### config.mk
export PLATFORM = ihp-sg13g2
export DESIGN_NAME = uart_rx
export DESIGN_NICKNAME = d
export VERILOG_FILES = /design/src/rtl/uart_pkg.sv /design/src/rtl/uart_sync.sv /design/src/rtl/uart_rx.sv
export SDC_FILE = /design/constraint.sdc
export NUM_CORES = 1
export LEC_CHECK = 0
export BUFFER_PORTS_ARGS = -buffer_cell sg13g2_buf_2
export CAP_MARGIN = 20
export CORE_MARGIN = 20
export CORE_UTILIZATION = 55
export CTS_CLUSTER_SIZE = 8
export DETAILED_ROUTE_END_ITERATION = 10
export PLACE_DENSITY = 0.89
export SYNTH_ARGS = -nofsm -noshare
export SYNTH_HDL_FRONTEND = slang
export SYNTH_SLANG_ARGS = --single-unit
### constraint.sdc
create_clock -name clk -period 3 [get_ports clk]
set_clock_uncertainty 0.05 [all_clocks]
set_input_delay 0.6 -clock clk [delete_from_list [all_inputs] [get_ports clk]]
set_output_delay 0.6 -clock clk [all_outputs]
set_load 0.005 [all_outputs]
### src/rtl/uart_pkg.sv
// uart_pkg: state encodings and baud defaults shared by the UART TX and RX blocks
package uart_pkg;
  typedef enum logic [2:0] {IDLE, START, DATA, STOP, WAIT_HIGH} rx_state_t;
  localparam int DEF_DATA_WIDTH = 8;
  localparam int DEF_CLKS_PER_BIT = 104;
endpackage

### src/rtl/uart_sync.sv
// uart_sync: 2-flop synchroniser with a configurable reset value
module uart_sync #(
  parameter logic RST_VAL = 1'b1
) (
  input  logic clk,
  input  logic rst_n,
  input  logic d,
  output logic q
);
  logic meta;
  always_ff @(posedge clk or negedge rst_n)
    if (!rst_n) {q, meta} <= {RST_VAL, RST_VAL};
    else {q, meta} <= {meta, d};
endmodule

### src/rtl/uart_rx.sv
// uart_rx: 8N1 serial receiver presenting each byte on a single-entry valid/ready output
module uart_rx
  import uart_pkg::*;
#(
  parameter int DATA_WIDTH = DEF_DATA_WIDTH,
  parameter int CLKS_PER_BIT = DEF_CLKS_PER_BIT
) (
  input  logic                  clk,
  input  logic                  rst_n,
  input  logic                  rx_en,
  input  logic                  ftdi_rx,
  output logic [DATA_WIDTH-1:0] rx_byte,
  output logic                  rx_valid,
  input  logic                  rx_ready,
  output logic                  frame_err,
  output logic                  overrun_err
);
  localparam int CW = $clog2(CLKS_PER_BIT);
  localparam int IW = $clog2(DATA_WIDTH + 1);
  localparam logic [CW-1:0] HALF_LAST = CW'(CLKS_PER_BIT / 2 - 1);
  localparam logic [CW-1:0] BIT_LAST = CW'(CLKS_PER_BIT - 1);
  localparam logic [IW-1:0] IDX_LAST = IW'(DATA_WIDTH - 1);
  rx_state_t state;
  logic [CW-1:0] cnt;
  logic [IW-1:0] idx;
  logic [DATA_WIDTH-1:0] shift;
  logic rxs;
  uart_sync #(.RST_VAL(1'b1)) u_sync (.clk(clk), .rst_n(rst_n), .d(ftdi_rx), .q(rxs));
  // LSB arrives first, so shifting in from the top leaves bit 0 in place after the last sample
  always_ff @(posedge clk or negedge rst_n)
    if (!rst_n) begin
      state <= WAIT_HIGH;
      cnt <= '0;
      idx <= '0;
      shift <= '0;
      rx_byte <= '0;
      rx_valid <= 1'b0;
      frame_err <= 1'b0;
      overrun_err <= 1'b0;
    end else begin
      frame_err <= 1'b0;
      overrun_err <= 1'b0;
      if (rx_valid && rx_ready) rx_valid <= 1'b0;
      if (!rx_en) state <= WAIT_HIGH;
      else
        case (state)
          WAIT_HIGH: if (rxs) state <= IDLE;
          IDLE: if (!rxs) begin
            state <= START;
            cnt <= '0;
          end
          START: if (cnt == HALF_LAST) begin
            state <= rxs ? IDLE : DATA;
            cnt <= '0;
            idx <= '0;
          end else cnt <= cnt + 1'b1;
          DATA: if (cnt == BIT_LAST) begin
            shift <= {rxs, shift[DATA_WIDTH-1:1]};
            cnt <= '0;
            idx <= idx + 1'b1;
            if (idx == IDX_LAST) state <= STOP;
          end else cnt <= cnt + 1'b1;
          STOP: if (cnt == BIT_LAST) begin
            cnt <= '0;
            if (!rxs) begin
              frame_err <= 1'b1;
              state <= WAIT_HIGH;
            end else begin
              state <= IDLE;
              if (rx_valid && !rx_ready) overrun_err <= 1'b1;
              else begin
                rx_byte <= shift;
                rx_valid <= 1'b1;
              end
            end
          end else cnt <= cnt + 1'b1;
          default: state <= WAIT_HIGH;
        endcase
    end
endmodule

# Word level (Yosys, flattened, before mapping)
# Cells that the tools add are included.
# W data, S select, Z words.
# totals
reg_bits	35
inputBits	5
out_inout_bits	11
# classes
muxes	32
n_reduce_logical	12
eq_ne	16
add_sub_neg	2
bitwise_logic	1
# ops
operator	n
$mux W3	8
$mux W7	3
$pmux W7 S3	1
$mux W1	15
$ne A3 B3 Y1 const B	5
$pmux W3 S5	1
$mux W4	2
$pmux W4 S2	1
$add A7 B1 Y7 const B	1
$eq A7 B6 Y1 const B	1
$eq A7 B7 Y1 const B	1
$eq A3 B2 Y1 const B	2
$ne A2 B2 Y1 const B	3
$reduce_and A3 Y1	2
$reduce_and A6 Y1	1
$reduce_and A5 Y1	1
$add A4 B1 Y4 const B	1
$eq A4 B3 Y1 const B	1
$reduce_and A4 Y1	1
$eq A3 B1 Y1 const B	1
$eq A3 B3 Y1 const B	1
$logic_not A3 Y1	1
$ne A3 B2 Y1 const B	1
$reduce_bool A3 Y1	1
other kinds (6)	7

# Longest topological paths before layout
# Gate-level depths: netlist of the first run.
# logic_depth
depth_word	7
ltp_mapped	6
ltp_nobuf	5

# Hierarchy
# From an unflattened synthesis of the first run, not the netlist that was laid out.
# unflattened
cells_unflattened	160
area_unflattened_um2	3046.3
# modules_own_cells
module	area_per_inst_um2	n_inst	cells_per_inst
uart_rx	2933.8	1	156
uart_sync	112.5	1	4

# Least setup slack after synthesis of the first run
# No wires, ideal clock.
# synth_timing
path_kind	input to register
startpoint	input rx_en
endpoint	register cnt[6]
required_ns	2.826
slack_ns	1.632
cell_stages	5
arrival_ns	1.194
path_cell_list	nand2_2 -> nor2_2 -> nand4_1 -> xor2_1 -> a21oi_1
# synth_via
elab_chain_len	1
# synth_lines
item	line	source
start, declared	uart_rx.sv:10	input logic rx_en,
$reduce_and A3 Y1 (no source line)	n/a	
end signal, assigned	uart_rx.sv:56	end else cnt <= cnt + 1'b1;
end signal, assigned	uart_rx.sv:62	end else cnt <= cnt + 1'b1;
end signal, assigned	uart_rx.sv:76	end else cnt <= cnt + 1'b1;
end, declared	uart_rx.sv:24	logic [CW-1:0] cnt;
# Every way passes these cells.
# A chain may end at the register's enable or synchronous reset.

# Worst setup path after layout of the first run
# Ends and elaborated chain as after synthesis.

==> results of run 1 <==
-- through the flow --
step / instance area [sq um] / util (%)
finish: 3370 / 63.0
global route: 3370 / 63.0
CTS: 3370 / 63.0
detailed placement: 3210 / 60.1
global placement: 3210 / 60.1
floorplan: 3070 / -
-- cell type report --
| type | instances | area, sq um |
|---|---|---|
| fill | 250 | 1980 |
| sequential | 35 | 1710 |
| multi-input combinational | 107 | 1240 |
| timing repair buffer | 25 | 209 |
| clock buffer | 9 | 131 |
| inverter | 8 | 43.5 |
| clock inverter | 5 | 27.2 |
-- metal layers --
layer	global-route usage (%)	part of all wire [%]	vias up	wire length, microns
Metal1	-	-	654	-
Metal2	15.1	55	600	2730
Metal3	8.09	41	41	2050
Metal4	0.0750	3.7	2	182
Metal5	0	0.12	-	6
-- worst min-delay path by stage --
stage,endpoint,start,slack (ps)
finish,u_sync.q,u_sync.meta,150
global route,u_sync.q,u_sync.meta,150
CTS,u_sync.q,u_sync.meta,150
detailed placement,u_sync.q,u_sync.meta,130
global placement,u_sync.q,u_sync.meta,130
floorplan,u_sync.q,u_sync.meta,130
-- where the power goes --
group	switching (uW)	internal (uW)
Sequential	6.60	634
Combinational	19.1	11.5
Clock	113	115
Total	138	761
-- cell usage in the layout (no fill, tap or decap), drive strengths merged, types with 3 or more instances in the layout --
master	synthesis	routed
o21ai	14	14
inv	8	13
a21o	9	9
a21oi	5	5
and3	3	3
or2	3	3
nand2	12	12
nor2	4	4
a22oi	3	3
nand4	7	7
mux2	15	15
nor2b	3	3
dfrbpq	35	35
nor4	4	4
nand3b	5	5
nand2b	6	6
nor3	5	5
buf	6	34
-- registers in the layout, indices dropped and copies added (netlist names) --
register / cells
cnt: 7
frame_err: 1
idx: 4
overrun_err: 1
rx_byte: 8
rx_valid: 1
shift: 8
state: 3
u_sync.meta: 1
u_sync.q: 1
-- cell families after synthesis --
| kind of cell | count (synthesis) |
|---|---|
| xor+xnor | 1 |
| mux | 15 |
| simple gates | 60 |
| compound gates | 31 |
| buf+inv | 14 |
| flops | 35 |
-- worst max-delay path, stage by stage --
cell     delay, ps
buf_2           70
nand2_2         70
buf_1          150
nor2_2          80
buf_1          170
nand4_1        230
xor2_1         140
a21oi_1         70
==> metrics.cfg, run 1 <==
[clock_tree]
root_buffer=buf_4
cts.htree.levels=3
clk_pin_slew_ps=40
cts_setup_buffers=0
post_cts_resized=0
cts_hold_buf=0
clkSinkCount=35
cts_tree=built
cts_buffers=9
clk_latency_ps=220
cts_buffer_depth=2

[grt]
grt_pass1_wl_microns=8000
antenna_found_initial=0
grt_pass1_vias=1301
track_usage_pct=5.60
overflow=0
grt_max_degree=9

[sta]
min_period_over_period_pct=51.2
period_needed_ps=1540
maxSlewViolCount=0
fin_ws_ps=1460
setup_viol=0
hold_violations=0
tns_ps=0
relSlewSlack_pct=88.4
whs_ps=145
max_freq_ghz=0.651
grt_setup_unrepaired=no
drv_fanout=0
worst_pin_slew_ps=290

[yosys]
synth_common_cells=35 x dfrbpq_1, 15 x mux2_1, 14 x o21ai_1, 9 x a21o_1, 9 x nand2_1
synth_compound_area_share_pct=10.4
seq_area_frac_synth_pct=55.8
synthMuxAreaShare_pct=8.86
yosysTopAreaCell=dfrbpq_1
syn_inst=156
ys.flop_type=dfrbpq_1
syn_area_per_cell_sq_um=19.7
synth-xor-area-share_pct=0.472
synth_seq_cells=35
synth_warnings=1
synthesis.area_sq_um=3070
yosysUniqueCellTypes=32
synthTopCellsByArea=dfrbpq_1 56%, mux2_1 8.9%, o21ai_1 4.1%
yosysMostFrequentCell=dfrbpq_1
yosys.area_share.simple_pct=20.7
syn-num-nets=161
yosysTopAreaCellShare_pct=55.8
synth_comb_area_leader=simple AND/OR/NAND/NOR gates

[die]
io_pins=16
die_y_microns=115
start_util_pct=57.5
die-area_sq_um=13200
rows=19
die_w_microns=115
tap_cells=0
core_area_sq_um=5340

[critical_path]
crit_start=rx_en
cp-endpoint=cnt[6]
cp.required_ps=3040
startpoint_type=input port
crit_type=in -> reg
end_kind=flip-flop
reg2reg_slack_ps=1590
worst-path-max-fanout=8
r2r_end=cnt[6]
r2r_cells=7
timing.rr.start=state[2]
cp.arrival_ps=1580

[place]
dp_hpwl_microns=3510
portBuffers=15
place_congestion=0.465
detailedPlace.worstSlack_ps=1290
placedCellCount=175

[routing]
first_pass_iters=4
drc=0
detail-route-antenna-nets=0
viasPerCell=6.86
vias=1297
avgRoutedWirePerCell_microns=26.2
drtIter0Drc=68
drt-total-wl_microns=4960

[worst_hold_path]
whs_path_depth=0
hold_path_class=reg -> reg

[cells_and_area]
drive_above_1_share_pct=17.5
num_antenna_cells=0
fin_nets=191
syn2layout_area_growth_pct=9.56
stdcell_count=189

[run]
cap_violations=0

[power]
ir_drop_mv=0.902
power_density_nw_per_um2=267
power_uw=899
leakage_uw=0.144

[run_status]
status=complete, no violations

Power figures use the tool's default switching activity.
==> run 2, diff against run 1 <==
Clock period 3 ns to 1.6 ns, I/O delays scaled along.
==> metrics.cfg, run 2 (same netlist as run 1, synthesis figures left out) <==
[sta]
min_period_over_period_pct=84.7
relSlewSlack_pct=88.9  ; +0.44 points
fin_ws_ps=244  ; -1220 ps
period_needed_ps=1360
hold_violations=0  ; unchanged
max_freq_ghz=0.738
worst_pin_slew_ps=278  ; -11.2 ps
tns_ps=0  ; unchanged
grt_setup_unrepaired=no
setup_viol=0  ; unchanged
drv_fanout=0  ; unchanged
maxSlewViolCount=0  ; unchanged

[critical_path]
cp.required_ps=1650  ; -1390 ps
critPathSlowestCell=dfrbpq_1
worst-path-max-fanout=8  ; unchanged
startpoint_type=flip-flop
path_delay_family=simple AND/OR/NAND/NOR gates
end_kind=flip-flop
crit_type=reg -> reg
crit_chain=nand3b_1, inv_1, nand4_1, buf_1, mux2_1
critical_path_buf_inv_count=2  ; -1
cp.arrival_ps=1400  ; -180 ps
critPathMaxStageDelay_ps=260  ; +30 ps

[routing]
drc=0  ; unchanged
avgRoutedWirePerCell_microns=25.7  ; -2.2%
drtIter0Drc=120  ; +76%
drt-total-wl_microns=4850  ; -2.2%
dr_wl_metal4_microns=361  ; +98%
dr_wl_metal3_microns=2020  ; -1.3%
wl_metal2_microns=2470  ; -9.6%
first_pass_iters=4  ; unchanged
detail-route-antenna-nets=0  ; unchanged
viasPerCell=7.04  ; +2.6%
vias=1331  ; +2.6%

[run_status]
status=complete, no violations

[power]
ir_drop_mv=2.44  ; +170%
p_comb_share_pct=3.3  ; about the same
p_int_uw=1430  ; +88%
p_clk_share_pct=24.9  ; -0.4 points
power_switching_uw=249  ; +80%
pwr-share-seq_pct=71.7  ; +0.4 points
power_density_nw_per_um2=498  ; +86%
swShare_pct=14.9  ; -0.50 points
leakage_uw=0.142  ; -1.1%

[cells_and_area]
multi_input_area_sq_um=1240  ; unchanged
stdcell_count=189  ; unchanged
final_util_pct=63.0  ; unchanged
syn2layout_area_growth_pct=9.56  ; unchanged
layout_common_cells=35 x dfrbpq_1, 15 x mux2_1, 15 x buf_2, 14 x o21ai_1, 13 x inv_1
seq_area_sq_um=1710  ; unchanged
drive_above_1_share_pct=17.5  ; unchanged
num_antenna_cells=0  ; unchanged
fin_nets=191  ; unchanged
fillCellCount=258  ; +3.2%
mostFrequentLayoutCell=dfrbpq_1
reg_top3=rx_byte (8), shift (8), cnt (7)

[die]
die-area_sq_um=13200  ; unchanged
die_y_microns=115  ; unchanged
rows=19  ; unchanged
start_util_pct=57.5  ; unchanged
die_w_microns=115  ; unchanged
tap_cells=0  ; unchanged
core_area_sq_um=5340  ; unchanged
io_pins=16  ; unchanged

[clock_tree]
cts_setup_buffers=0  ; unchanged
cts_buffers=9  ; unchanged
cts.htree.levels=3  ; unchanged
clk_latency_ps=220  ; about the same
cts_hold_buf=0  ; unchanged
clkSinkCount=35  ; unchanged
cts_tree=built
post_cts_resized=0  ; unchanged
cts_buffer_depth=2  ; unchanged
root_buffer=buf_4
clk_pin_slew_ps=40  ; about the same

[grt]
overflow=0  ; unchanged
grt_pass1_wl_microns=8090  ; +1.1%
track_usage_pct=5.69  ; +0.089 points
antenna_found_initial=0  ; unchanged
grt_pass1_vias=1311  ; +0.77%
grt_max_degree=9  ; unchanged

[run]
cap_violations=0  ; unchanged

[place]
detailedPlace.worstSlack_ps=249  ; -1040 ps
place_congestion=0.465  ; about the same
placedCellCount=175  ; unchanged
portBuffers=15  ; unchanged
dp_hpwl_microns=3500  ; -0.44%

[worst_hold_path]
hold_path_class=reg -> reg

-- run 2: cell counts in the layout (fill, tap and decap cells not counted) --
Identical to the previous run, type by type.
-- run 2: worst paths after layout --
path	startpoint	endpoint	slack, ps	cells past startpoint
min in group asynchronous	rst_n	cnt[4]	300	1
max in group asynchronous	rst_n	u_sync.q	910	2
max	cnt[2]	shift[3]	240	5
max reg2reg	cnt[2]	shift[3]	240	5
min	u_sync.meta	u_sync.q	140	0
min reg2reg	u_sync.meta	u_sync.q	140	0
-- run 2: power by group through the flow --
| stage | Sequential [uW] | Clock, uW | Combinational [uW] |
|---|---|---|---|
| 2_1_floorplan | 1210 | 0 | 32.9 |
| 3_3_place_gp | 1210 | 0 | 53.1 |
| 3_5_place_dp | 1220 | 0 | 55.5 |
| 4_1_cts | 1200 | 427 | 55.8 |
| 5_1_grt | 1200 | 468 | 61.2 |
| 6_report | 1200 | 418 | 55.9 |
-- run 2: metrics by stage --
stage                     area (sq um)  hold slack [ps]  total power [uW]
after global routing              3370              144              1730
final                             3370              145              1680
after CTS                         3370              145              1680
after floorplan                   3070              134              1240
after global placement            3210              137              1270
after detailed placement          3210              134              1270
-- run 2: final cells by class --
cell class	count	share of cell area [%]
Timing Repair Buffer	25	6.20
Clock buffer	9	3.88
Inverter	8	1.29
Clock inverter	5	0.808
Sequential cell	35	50.9
Multi-Input combinational cell	107	36.9
-- run 2: layer usage --
layer / GRT usage, % / vias to the layer above / part of all wire (%)
Metal1: - / 655 / -
Metal2: 14.9 / 588 / 51
Metal3: 8.55 / 85 / 42
Metal4: 0.150 / 3 / 7.4
Metal5: 0 / - / 0.14
==> run 3, diff against run 2 <==
Settings changed: CORE_UTILIZATION 55 to 52, PLACE_DENSITY 0.89 to 0.88.
Clock period 1.6 ns to 1.1 ns, I/O delays scaled along.
==> metrics.cfg, run 3 (same netlist as run 1, synthesis figures left out) <==
[cells_and_area]
mostFrequentLayoutCell=buf_1
drive_above_1_share_pct=29.5  ; +12 points
fillCellCount=230  ; -11%
syn2layout_area_growth_pct=24.5
reg_top3=rx_byte (8), shift (8), cnt (7)
fin_nets=236  ; +24%
final_area_sq_um=3830  ; +14%
layout_common_cells=36 x buf_1, 30 x buf_2, 28 x dfrbpq_1, 15 x mux2_1, 14 x o21ai_1
num_antenna_cells=0  ; unchanged

[grt]
grt_max_degree=9  ; unchanged
track_usage_pct=5.91  ; +0.22 points
grt_pass1_vias=1432  ; +9.2%
antenna_found_initial=0  ; unchanged
overflow=0  ; unchanged
grt_pass1_wl_microns=9000  ; +11%

[sta]
relSlewSlack_pct=90.7  ; +1.8 points
period_needed_ps=1180  ; -173 ps
setup_viol=26  ; +26
min_period_over_period_pct=108  ; +23 points
grt_setup_unrepaired=yes
maxSlewViolCount=0  ; unchanged
whs_ps=52.8  ; -92.1 ps
drv_fanout=0  ; unchanged
fin_ws_ps=-83.0  ; -327 ps
max_freq_ghz=0.845  ; +15%
hold_violations=0  ; unchanged
worst_pin_slew_ps=232  ; -46.4 ps

[clock_tree]
cts.htree.levels=3  ; unchanged
clk_latency_ps=220  ; about the same
cts_hold_buf=0  ; unchanged
cts_tree=built
cts_buffer_depth=2  ; unchanged
clk_pin_slew_ps=40  ; about the same
clkSinkCount=35  ; unchanged
cts_buffers=9  ; unchanged
root_buffer=buf_4

[critical_path]
cp.arrival_ps=1240  ; -160 ps
path_delay_family=simple AND/OR/NAND/NOR gates
end_kind=flip-flop
critPathSlowestCell=nand3b_1
worst-path-max-fanout=8  ; unchanged
cp.required_ps=1160  ; -490 ps
critPathMaxStageDelay_ps=210  ; -50 ps
crit_type=reg -> reg
startpoint_type=flip-flop
crit_chain=nand3b_1, inv_1, nand4_1, buf_4, mux2_1
critical_path_buf_inv_count=2  ; unchanged

[power]
ir_drop_mv=4.21  ; +72%
power_density_nw_per_um2=647  ; +30%
p_comb_share_pct=4.5  ; +1.2 points
swShare_pct=15.5  ; +0.63 points
p_int_uw=2090  ; +47%
leakage_uw=0.132  ; -7.0%
power_switching_uw=384  ; +54%
p_clk_share_pct=24.9  ; about the same
pwr-share-seq_pct=70.6  ; -1.1 points

[place]
dp_hpwl_microns=4120  ; +18%
place_congestion=0.477  ; +2.6%
dpl-instance-area_sq_um=3380  ; +5.3%
portBuffers=15  ; unchanged

[routing]
first_pass_iters=4  ; unchanged
vias=1580  ; +19%
drt-total-wl_microns=6420  ; +32%
avgRoutedWirePerCell_microns=27.4  ; +6.8%
dr_wl_metal3_microns=2510  ; +24%
viasPerCell=6.75  ; -4.1%
dr_wl_metal4_microns=636  ; +76%
drc=0  ; unchanged
detail-route-antenna-nets=0  ; unchanged
drtIter0Drc=192  ; +60%
wl_metal2_microns=3270  ; +33%

[run_status]
status=complete, but fails checks
violations=setup timing

[die]
die_y_microns=117  ; +1.9%
rows=19  ; unchanged
tap_cells=0  ; unchanged
start_util_pct=56.1  ; -1.4 points
die-area_sq_um=13700  ; +3.7%
die_w_microns=117  ; +1.9%
core_area_sq_um=5480  ; +2.6%
io_pins=16  ; unchanged

[worst_hold_path]
hold_path_class=in -> reg

[run]
cap_violations=0  ; unchanged

run 3: changes by cell type in the layout (fill, tap and decap cells not counted), sizes merged:
| cell | previous run | this run |
|---|---|---|
| buf | 34 | 79 |
run 3: metrics by stage:
step / power [uW] / worst slack (ps) / setup TNS [ps] / std cells / util, %
5_1_grt: 2540 / -144 / -2630 / 234 / 69.8
4_1_cts: 2470 / -7.18 / -7.18 / 217 / 66.0
6_report: 2480 / -83.0 / -1070 / 234 / 69.8
3_3_place_gp: 1850 / 23.3 / 0 / 195 / 61.6
2_1_floorplan: 1810 / 19.2 / 0 / 156 / -
3_5_place_dp: 1860 / -47.4 / -376 / 195 / 61.6
run 3: worst paths after layout:
kind                             start          end  slack (ps)  cells after the start
setup / recovery                cnt[4]     shift[5]         -80                      5
hold / removal                 ftdi_rx  u_sync.meta          50                      2
setup reg to reg                cnt[4]     shift[5]         -80                      5
hold reg to reg            u_sync.meta     u_sync.q         150                      0
max in group asynchronous        rst_n     shift[7]         530                      2
min in group asynchronous        rst_n       cnt[5]         170                      1
run 3: final cells by class:
type	count	area [sq um]	area share [%]
Sequential cell	35	1730	45.1
Timing Repair Buffer	70	610	15.9
Clock inverter	5	27.2	0.711
Clock buffer	9	131	3.41
Multi-Input combinational cell	107	1290	33.6
Inverter	8	45.4	1.19
run 3: routing by layer:
metal / part of all wire [%] / track usage, %
Metal2: 51 / 16.3
Metal3: 39 / 8.07
Metal4: 9.9 / 0.413
Metal5: 0 / 0
run 3: power groups by stage:
stage / Combinational (uW) / Clock [uW] / Sequential, uW
floorplan: 47.8 / 0 / 1760
global placement: 89.6 / 0 / 1760
detailed placement: 94.9 / 0 / 1760
CTS: 103 / 624 / 1750
global route: 122 / 675 / 1750
finish: 113 / 617 / 1750
run 3: repair_timing:
item,4_1_cts,5_1_grt
setup buffers,8,17
resized for setup,9,20
setup endpoints to repair,18,29
pin swaps,8,22
hold endpoints to repair,0,0
